[config.mk]
export PLATFORM = ihp-sg13g2
export DESIGN_NAME = teclado_emulador
export DESIGN_NICKNAME = d
export VERILOG_FILES = /design/src/rtl/teclado_emulador.sv
export SDC_FILE = /design/constraint.sdc
export NUM_CORES = 1
export LEC_CHECK = 0
export ABC_AREA = 1
export BUFFER_PORTS_ARGS = -buffer_cell sg13g2_buf_2
export CAP_MARGIN = 20
export CORE_UTILIZATION = 40
export CTS_BUF_LIST = sg13g2_buf_4 sg13g2_buf_8
export DETAILED_ROUTE_END_ITERATION = 10
export SYNTH_ARGS = -nofsm -noshare
export SYNTH_HDL_FRONTEND = slang
export SYNTH_SLANG_ARGS = --single-unit
[constraint.sdc]
create_clock -name clk -period 1.8 [get_ports clk]
set_input_delay 0.09 -clock clk [delete_from_list [all_inputs] [get_ports clk]]
set_output_delay 0.09 -clock clk [all_outputs]
set_load 0.02 [all_outputs]
[src/rtl/teclado_emulador.sv]
// teclado_emulador: emulates a pressed key on a scanned 4x4 matrix, with timed bounce and hold phases.
// The column follows the row scan combinationally while the internal contact is closed.
module teclado_emulador #(
    parameter int BOUNCE_LEN = 3,
    parameter int SYNC_ROW   = 1,
    parameter int HOLD_W     = 16
) (
    input  logic              clk,
    input  logic              rst,
    input  logic [3:0]        lin_matriz,
    output logic [3:0]        col_matriz,
    input  logic              cmd_valid,
    input  logic [3:0]        cmd_key,
    input  logic [HOLD_W-1:0] cmd_hold,
    input  logic [3:0]        cmd_bounce,
    input  logic              cmd_abort,
    output logic              cmd_ready,
    output logic              busy,
    output logic              done
);
    localparam int SW = BOUNCE_LEN > 1 ? $clog2(BOUNCE_LEN) : 1;
    localparam logic [SW-1:0] SEG_LAST = SW'(BOUNCE_LEN - 1);
    typedef enum logic [2:0] {IDLE, WAIT_ROW, BOUNCE_IN, HOLD, BOUNCE_OUT} state_t;
    state_t            state;
    logic              contact;
    logic [3:0]        key_r, bounce_r, pairs, nb;
    logic [HOLD_W-1:0] hold_r, hold_cnt, hl, hold_ld;
    logic [SW-1:0]     seg;
    logic              seg_end, go;

    assign cmd_ready  = state == IDLE;
    assign busy       = ~cmd_ready;
    assign col_matriz = contact && !lin_matriz[key_r[3:2]] ? ~(4'b0001 << key_r[1:0]) : 4'b1111;
    // In IDLE the command is not latched yet, so closing straight away reads the inputs
    assign nb         = cmd_ready ? cmd_bounce : bounce_r;
    assign hl         = cmd_ready ? cmd_hold : hold_r;
    assign hold_ld    = hl == '0 ? '0 : hl - 1'b1;
    assign seg_end    = seg == SEG_LAST;
    assign go         = cmd_ready ? cmd_valid && SYNC_ROW == 0 : state == WAIT_ROW && !lin_matriz[key_r[3:2]];

    always_ff @(posedge clk or negedge rst) begin
        if (!rst) begin
            state    <= IDLE;
            contact  <= 1'b0;
            done     <= 1'b0;
            key_r    <= '0;
            hold_r   <= '0;
            bounce_r <= '0;
            pairs    <= '0;
            hold_cnt <= '0;
            seg      <= '0;
        end else begin
            done <= 1'b0;
            if (cmd_ready && cmd_valid) begin
                key_r    <= cmd_key;
                hold_r   <= cmd_hold;
                bounce_r <= cmd_bounce;
            end
            if (!cmd_ready && cmd_abort) begin
                state   <= IDLE;
                contact <= 1'b0;
            end else if (go) begin
                state    <= nb == 4'd0 ? HOLD : BOUNCE_IN;
                contact  <= 1'b1;
                seg      <= '0;
                pairs    <= nb;
                hold_cnt <= hold_ld;
            end else begin
                case (state)
                    IDLE: if (cmd_valid) state <= WAIT_ROW;
                    BOUNCE_IN: begin
                        seg      <= seg_end ? '0 : seg + 1'b1;
                        hold_cnt <= hold_ld;
                        if (seg_end) begin
                            contact <= ~contact;
                            if (!contact) begin
                                pairs <= pairs - 1'b1;
                                if (pairs == 4'd1) state <= HOLD;
                            end
                        end
                    end
                    HOLD: begin
                        if (hold_cnt != '0) hold_cnt <= hold_cnt - 1'b1;
                        else begin
                            contact <= 1'b0;
                            seg     <= '0;
                            pairs   <= bounce_r;
                            state   <= bounce_r == 4'd0 ? IDLE : BOUNCE_OUT;
                            done    <= bounce_r == 4'd0;
                        end
                    end
                    BOUNCE_OUT: begin
                        seg <= seg_end ? '0 : seg + 1'b1;
                        if (seg_end) begin
                            contact <= ~contact;
                            if (contact) begin
                                pairs <= pairs - 1'b1;
                                if (pairs == 4'd1) begin
                                    state <= IDLE;
                                    done  <= 1'b1;
                                end
                            end
                        end
                    end
                    default: ;
                endcase
            end
        end
    end
endmodule

* Word level (Yosys, flattened, before mapping)
Index checks and enable logic that the tools add are counted.
** Operators by class
- Add/subtract/negate cells :: 4
- $lt $le $gt $ge :: 1
- Equal/unequal tests :: 21
- Shifts and indexed selects :: 1
- Mux-type cells :: 46
- Bitwise logic cells :: 4
- Reduce and logical (&&, ||, !) cells :: 22
** Operators with widths (count)
- $mux W16 :: 4
- $mux W3 :: 11
- $mux W4 :: 8
- $pmux W16 S2 :: 1
- $sub A16 B1 Y16 const B :: 2
- $ne A4 B4 Y1 const B :: 7
- $ne A3 B3 Y1 const B :: 6
- $logic_not A16 Y1 :: 1
- $reduce_bool A16 Y1 :: 1
- $mux W1 :: 13
- $pmux W3 S4 :: 1
- $pmux W4 S3 :: 1
- $reduce_and A3 Y1 :: 3
- $reduce_and A9 Y1 :: 1
- $logic_not A4 Y1 :: 2
- $reduce_bool A4 Y1 :: 2
- $reduce_and A7 Y1 :: 1
- $eq A3 B2 Y1 const B :: 2
- $mux W2 :: 3
- $reduce_bool A3 Y1 :: 2
- $reduce_bool A6 Y1 :: 1
- $eq A4 B1 Y1 const B :: 1
- $logic_and A1 B1 Y1 :: 4
- $ne A4 B1 Y1 const B :: 1
- other kinds (16) :: 20
** Word-level totals
- Flip-flop bits (word level) :: 51
- Bits of input ports :: 32
- Output and inout port bits :: 7
- Logic and storage cells :: 108

* Depth between registers and ports, before layout
Gate-level depths: netlist of run 1.
- Depth in word-level cells :: 7
- Gate-level depth with buffers :: 19
- Mapped depth without buffers :: 18

* Worst setup path before layout of run 1
Ideal clock, no wire load.
- Path kind :: reg-to-reg
- From :: register state[1]
- To :: register hold_cnt[4]
- Setup time :: 0.122 ns
- Arrival :: 1.686 ns
- Data required time :: 1.678 ns
- Setup slack :: -0.008 ns
- Stages on the path, launching flop included :: 16
- Buffers on the path :: 3
- Period minus slack after synthesis :: 1.808 ns
- Path through :: dfrbpq_1 > nor2_2 > nand2_2 > buf_8 > nand2_2 > o21ai_1 > nor3_2 > nand4_1 > nor3_2 > nand4_1 > nor3_2 > nand3_1 > buf_4 > buf_16 > nand3_1 > a21oi_2
** On the way
- Word-level cells in the longest chain between the ends :: 6
- Elaborated cells on any way between the ends :: 18
- Those cells by class :: add/sub: 1; eq/ne: 4; mux: 5; bitwise: 1; reduce/logical: 7
** RTL lines
- start, declared :: line 24 : state_t state;
- start signal, assigned :: line 63 : state <= nb == 4'd0 ? HOLD : BOUNCE_IN;
- start signal, assigned :: line 88 : state <= bounce_r == 4'd0 ? IDLE : BOUNCE_OUT;
- $logic_not A3 Y1 :: line 31 : assign cmd_ready = state == IDLE;
- $mux W16 :: line 36 : assign hl = cmd_ready ? cmd_hold : hold_r;
- $sub A16 B1 Y16 / $logic_not A16 Y1 (equally long branches) :: line 37 : assign hold_ld = hl == '0 ? '0 : hl - 1'b1;
- $mux W16 :: line 37
- $pmux W16 S2 :: line 69 : case (state)
- $mux W16 :: line 62 : end else if (go) begin
- end signal, assigned :: line 67 : hold_cnt <= hold_ld;
- end signal, assigned :: line 73 : hold_cnt <= hold_ld;
- end signal, assigned :: line 83 : if (hold_cnt != '0) hold_cnt <= hold_cnt - 1'b1;
- end, declared :: line 27 : logic [HOLD_W-1:0] hold_r, hold_cnt, hl, hold_ld;
Parallel ways exist; a longest one is shown, timed or not.
A chain may end at the register's enable or synchronous reset.

* Worst setup path after layout of run 1
- From :: register hold_cnt[2]
- To :: register hold_cnt[3]
** On the way
- Word-level cells in the longest chain between the ends :: 4
- Elaborated cells on any way between the ends :: 7
- Those cells by class :: add/sub: 1; eq/ne: 1; mux: 3; reduce/logical: 2
** RTL lines (line)
- $sub A16 B1 Y16 :: 83
- $mux W16 :: 83
- $pmux W16 S2 :: 69
- $mux W16 :: 62
Parallel ways exist; a longest one is shown, timed or not. The select of a mux whose other input is x is not followed.

==> flow_summary_export.csv, run 1 <==
group,metric,value,unit
outcome,status,"finished, violations left",
outcome,violations,"setup timing",
floorplanning,nWellTaps,0,
cells_and_area,fillCellCount,934,
sta,hold_ws,33.36,ps
hold_path,min_to,"key_r[1]$_DFFE_PN0P_",
route,first_pass_iters,4,
sta,rsz0062_at_grt,"true",
route,routed_via_density,5.607,
clocking,cts.sinks,51,
route,totalWireLength,11.14,mm
worst_setup_path,reg2regPathDepth,18,
route,route.metal4.wl,190,um
placed_design,io_buffers,38,
clocking,clk_path_buf_depth,2,
clocking,clk_pin_slew,50,ps
floorplanning,die_x,159.2,um
cells_and_area,layout_common_cells,"nand2_1 (68), buf_1 (59), nor2_1 (57)",
hold_path,min_path_cells,3,
sta,fin_crit,1817,ps
clocking,cts_buffers,9,
grt,grt_overflow,0,
route,wl_per_cell,19.44,um
synth,yosys_warnings,1,
sta,finalClockSkew,6.333,ps
floorplanning,num_rows,32,
worst_setup_path,cp_data_required_time,1910,ps
power,worst_ir_drop_vdd,11680,uV
grt,grt_antenna_before_repair,0,
clocking,hold_buffers,0,
clocking,htreeDepth,3,
worst_setup_path,reg2reg_to,"hold_cnt[3]$_DFFE_PN0P_",
sta,setup_viol,3,
clocking,clk_root_buffer_cell,"buf_4",
worst_setup_path,rrSetupSlack,-20,ps
sta,tightest_slew,249.6,ps
worst_setup_path,crit_fanout,6,
sta,fin_ws,-17.06,ps
worst_setup_path,worstSetupStartpointType,"register",
worst_setup_path,worstPathArrival,1930,ps
cells_and_area,num_antenna_cells,0,
cells_and_area,drive_above_1_share,0.2234,
synth,synthFlopType,"dfrbpq_1",
synth,synthesis.nets,494,
worst_setup_path,end_kind,"register",
synth,yosys.cell_types.count,29,
power,p_leak,516.9,nW
sta,period_share,1.009,
sta,drv_fanout,0,
synth,ys_ff_latch,51,
sta,slew_headroom,0.9004,
clocking,cts_tree,"done",
sta,fmaxAchievable,550.3,MHz
sta,finalHoldViolations,0,
floorplanning,dieArea,25360,um^2
power,powerDensity,802.5,nW/um^2
route,antenna_left,0,
grt,track_usage,0.05983,
worst_setup_path,r2r_start,"hold_cnt[2]$_DFFE_PN0P_",
sta,final_max_slew_viol_count,0,
route,drc,0,
hold_path,worstHoldStart,"cmd_key[1]",
floorplanning,ios,39,
grt,grt_max_degree,9,
cells_and_area,nets,602,
flow_run,max-cap-violations,0,
route,route.metal3.wl,4.875,mm
route,vias,3213,
synth,syn_inst,462,
route,drt-metal2-wl,6.075,mm
floorplanning,start_util,0.4122,
cells_and_area,area_growth,16.57,%
sta,tns,-20.33,ps
synth,synth_area_per_cell,13.36,um^2
placed_design,place.gp.congestion,0.4884,
synth,yosysSeqAreaShare,0.4046,
route,drtIter0Drc,195,
worst_setup_path,path_class,"register to register",
floorplanning,die_height,159.2,um
floorplanning,coreArea,14980,um^2
grt,grt_pass1_vias,3307,
clocking,clk_latency,240,ps
grt,grt_pass1_wl,18.27,mm
hold_path,hold_class,"input port to register",
placed_design,dp_hpwl,8.791,mm
cells_and_area,layout_commonest_cell,"nand2_1",
synth,synthesis.area,6174,um^2
final cells by class:
type	count	area [um^2]	area share
multi-input combinational	339	3163	0.4394
clock inverter	5	27.22	0.003781
inverter	53	299.4	0.04159
timing repair buffer	116	1072	0.1490
clock buffer	9	130.6	0.01815
sequential	51	2506	0.3481
metal layers:
layer	vias up	track usage	share of wire
Metal5	-	0	0
Metal1	1760	-	-
Metal4	0	0	0.017
Metal3	34	0.09599	0.44
Metal2	1419	0.1496	0.55
stage by stage:
stage	total power [mW]	util	std cells	setup WS [ps]	instance area [um^2]
after floorplan	4.442	-	462	-3.516	6176
after global placement	5.065	0.4552	542	21.86	6819
after detailed placement	5.148	0.4552	542	-6.580	6819
after CTS	5.629	0.4680	560	2.085	7011
after global routing	6.225	0.4805	573	-214.8	7198
final	5.776	0.4805	573	-17.06	7198
power breakdown:
| part | internal [mW] | switching [mW] | total, mW |
|---|---|---|---|
| clock network | 0.193 | 0.256 | 0.449 |
| logic | 1.22 | 1.55 | 2.77 |
| registers | 2.30 | 0.257 | 2.56 |
| total | 3.71 | 2.07 | 5.78 |
critical path: stages, from the launching register on:
cell and delay, ps:
dfrbpq_2 200, nor3_2 120, nand2b_2 70, nor2_2 80
nand2b_2 70, nor2_2 60, nand2b_2 60, nor2_2 70
nand2_2 70, nor3_2 80, nand3_1 140, nor2_2 100
nand2b_2 60, nand2_2 50, nor2_2 40, nor2_2 130
buf_2 150, nor2_1 50, a21oi_1 90
synthesized netlist by cell type, types with 3 or more instances:
cell type | number | area [um^2]
nor2_2 | 17 | 185.1
nand2_2 | 6 | 65.32
nor2_1 | 60 | 435.5
nand2b_1 | 11 | 99.79
xnor2_1 | 7 | 101.6
nand3_1 | 24 | 217.7
nor3_1 | 6 | 54.43
mux2_1 | 5 | 90.72
inv_1 | 49 | 266.7
nand4_1 | 7 | 76.20
nand2_1 | 73 | 529.8
dfrbpq_1 | 51 | 2498
nand2b_2 | 4 | 58.06
a21oi_2 | 10 | 145.2
nor2b_1 | 4 | 36.29
nor3_2 | 6 | 97.98
buf_1 | 10 | 72.58
a21oi_1 | 48 | 435.5
inv_2 | 3 | 21.77
buf_8 | 4 | 94.35
o21ai_1 | 43 | 390.1
worst max-delay path by stage:
stage / start / end / slack, ps / depth (start not counted)
2_1_floorplan: state[1]$_DFFE_PN0P_ / hold_cnt[4]$_DFFE_PN0P_ / -4 / 15
3_3_place_gp: hold_cnt[1]$_DFFE_PN0P_ / hold_cnt[10]$_DFFE_PN0P_ / 20 / 18
3_5_place_dp: state[2]$_DFFE_PN0P_ / hold_cnt[14]$_DFFE_PN0P_ / -7 / 13
4_1_cts: hold_cnt[0]$_DFFE_PN0P_ / hold_cnt[11]$_DFFE_PN0P_ / 2 / 18
5_1_grt: hold_cnt[2]$_DFFE_PN0P_ / hold_cnt[3]$_DFFE_PN0P_ / -210 / 18
6_report: hold_cnt[2]$_DFFE_PN0P_ / hold_cnt[3]$_DFFE_PN0P_ / -20 / 18
flip-flops by register name, summed over array words and instances (netlist names):
register  cells
hold_cnt     16
hold_r       16
state         3
done          1
seg           2
bounce_r      4
pairs         4
contact       1
key_r         4
what timing repair did:
action,4_1_cts,5_1_grt
endpoints found under the setup margin,13,27
pin swaps,3,5
gates resized for setup,1,24
setup buffers,4,13
cells by family after synthesis:
logic type | count (synthesis) | synth area share
XOR/XNOR | 9 | 0.02116
AND/OR/NAND/NOR | 222 | 0.3083
buffers and inverters | 72 | 0.09051
multiplexers | 5 | 0.01469
AO/OA/AOI/OAI | 103 | 0.1607
flip-flops | 51 | 0.4046
No activity file was read; power rests on OpenSTA's default activity.
==> run 2, diff against run 1 <==
CELL_PAD_IN_SITES_DETAIL_PLACEMENT = 1   (was not set)
CELL_PAD_IN_SITES_GLOBAL_PLACEMENT = 2   (was not set)
CORE_UTILIZATION = 35   (was 40)
PLACE_DENSITY_LB_ADDON = 0.1   (was not set)
==> flow_summary_export.csv, run 2 (synthesis results as in run 1) <==
group,metric,value,unit
clocking,clk_root_buffer_cell,"buf_4",
placed_design,place.gp.congestion,0.4968,
floorplanning,coreArea,17030,um^2
cells_and_area,num_antenna_cells,0,
power,p_leak,589.4,nW
worst_setup_path,path_class,"register to register",
sta,period_share,0.9998,
floorplanning,die_height,167.8,um
cells_and_area,area_growth,16.75,%
sta,fin_ws,0.3813,ps
worst_setup_path,end_kind,"register",
placed_design,io_buffers,38,
power,p_total,5.766,mW
clocking,clk_path_buf_depth,2,
route,first_pass_iters,4,
worst_setup_path,worstSetupStartpointType,"register",
cells_and_area,layout_commonest_cell,"nand2_1",
sta,finalClockSkew,8.522,ps
grt,grt.metal3_usage,0.1089,
floorplanning,dieArea,28160,um^2
route,drc,0,
grt,grt_pass1_vias,3630,
power,switching_share,0.3652,
worst_setup_path,r2r_start,"state[0]$_DFFE_PN0P_",
cells_and_area,layout_common_cells,"nand2_1 (67), buf_1 (64), nor2_1 (60)",
power,power.share.clock,0.081,
grt,grt_max_degree,9,
power,powerDensity,799.9,nW/um^2
floorplanning,ios,39,
power,power.share.combinational,0.475,
sta,fin_crit,1800,ps
sta,fmaxAchievable,555.7,MHz
route,drtIter0Drc,74,
grt,grt_overflow,0,
clocking,cts_tree,"done",
clocking,cts.sinks,51,
sta,rsz0062_at_grt,"true",
clocking,cts_buffers,9,
route,antenna_left,0,
clocking,clk_latency,240,ps
cells_and_area,nets,607,
route,wl_per_cell,21.44,um
sta,slew_headroom,0.8714,
worst_setup_path,rrSetupSlack,0.4,ps
power,worst_ir_drop_vdd,6518,uV
cells_and_area,top_regs,"hold_cnt x16, hold_r x16",
placed_design,dp_hpwl,9.998,mm
worst_setup_path,worstPathArrival,1920,ps
flow_run,max-cap-violations,0,
grt,grt.busiest_layer,"Metal2",
worst_setup_path,cp_data_required_time,1920,ps
floorplanning,die_x,167.8,um
clocking,clk_pin_slew,50,ps
route,routed_via_density,5.522,
floorplanning,nWellTaps,0,
grt,track_usage,0.06304,
cells_and_area,drive_above_1_share,0.2172,
outcome,status,"finished clean",
grt,grt_use_metal2,0.1470,
placed_design,post-place-ws,-22.90,ps
sta,drv_fanout,0,
sta,hold_ws,19.21,ps
sta,tightest_slew,322.5,ps
sta,final_max_slew_viol_count,0,
grt,grt_use_metal4,0,
worst_setup_path,cp-endpoint,"hold_cnt[9]$_DFFE_PN0P_",
worst_setup_path,crit_fanout,8,
power,p_int,3.660,mW
hold_path,hold_class,"input port to register",
worst_setup_path,reg2reg_to,"hold_cnt[9]$_DFFE_PN0P_",
worst_setup_path,cp-startpoint,"state[0]$_DFFE_PN0P_",
floorplanning,num_rows,34,
power,switchingPower,2.106,mW
hold_path,min_path_cells,3,
cells_and_area,design_area,7209,um^2
worst_setup_path,reg2regPathDepth,16,
grt,grt_antenna_before_repair,0,
grt,grt_pass1_wl,20.83,mm
clocking,htreeDepth,3,
placed_design,dpl_cell_area,6786,um^2
power,p_seq_frac,0.443,
cells_and_area,fin_util,0.4234,
sta,finalHoldViolations,0,
floorplanning,start_util,0.3626,
route,totalWireLength,12.44,mm
sta,setup_viol,0,
route,vias,3203,
==> run 2: layout make-up <==
cell class / instances / area (um^2)
sequential: 51 / 2506
fill: 1296 / 9818
inverter: 53 / 303.0
clock buffer: 9 / 130.6
multi-input combinational: 339 / 3161
timing repair buffer: 121 / 1071
clock inverter: 7 / 38.10
==> run 2: how the worst min path moves through the flow <==
stage	from	to	slack (ps)
6_report	cmd_key[1]	key_r[1]$_DFFE_PN0P_	20
2_1_floorplan	rst	bounce_r[0]$_DFFE_PN0P_	190
4_1_cts	cmd_key[1]	key_r[1]$_DFFE_PN0P_	9
5_1_grt	cmd_key[1]	key_r[1]$_DFFE_PN0P_	2
3_5_place_dp	cmd_key[3]	key_r[3]$_DFFE_PN0P_	270
3_3_place_gp	cmd_key[1]	key_r[1]$_DFFE_PN0P_	270
==> run 2: routing by layer <==
metal | up-vias | wire length [um]
Metal1 | 1772 | -
Metal2 | 1412 | 6398
Metal3 | 19 | 5975
Metal4 | 0 | 63
Metal5 | - | 0
==> run 2: per-stage QoR <==
stage	TNS, ps	instances
6_report	0	580
5_1_grt	-2796	580
4_1_cts	-15.44	573
3_5_place_dp	-65.25	547
3_3_place_gp	0	547
2_1_floorplan	-27.66	462
==> run 2: repair_timing <==
action / CTS / global route
setup buffers: 10 / 9
hold buffers: 0 / 1
resized for setup: 5 / 20
pin swaps: 2 / 15
setup endpoints to repair: 15 / 22
endpoints found under the hold margin: 0 / 1
==> run 2: power groups by stage <==
stage	clock network, mW	registers [mW]	logic, mW
global placement	0	2.56	2.54
CTS	0.490	2.55	2.65
global route	0.534	2.61	3.14
finish	0.470	2.56	2.74
detailed placement	0	2.57	2.59
floorplan	0	2.51	1.93
==> run 2: critical path, stage by stage (launching register included) <==
cell	delay (ps)
dfrbpq_2	210
nor2_2	50
nand2_2	60
buf_1	80
buf_4	100
o21ai_1	100
nor3_2	110
nand4_1	180
nor3_2	110
buf_1	90
buf_1	70
buf_1	70
buf_1	60
buf_1	80
xnor2_1	110
nand3_1	130
a21oi_2	70
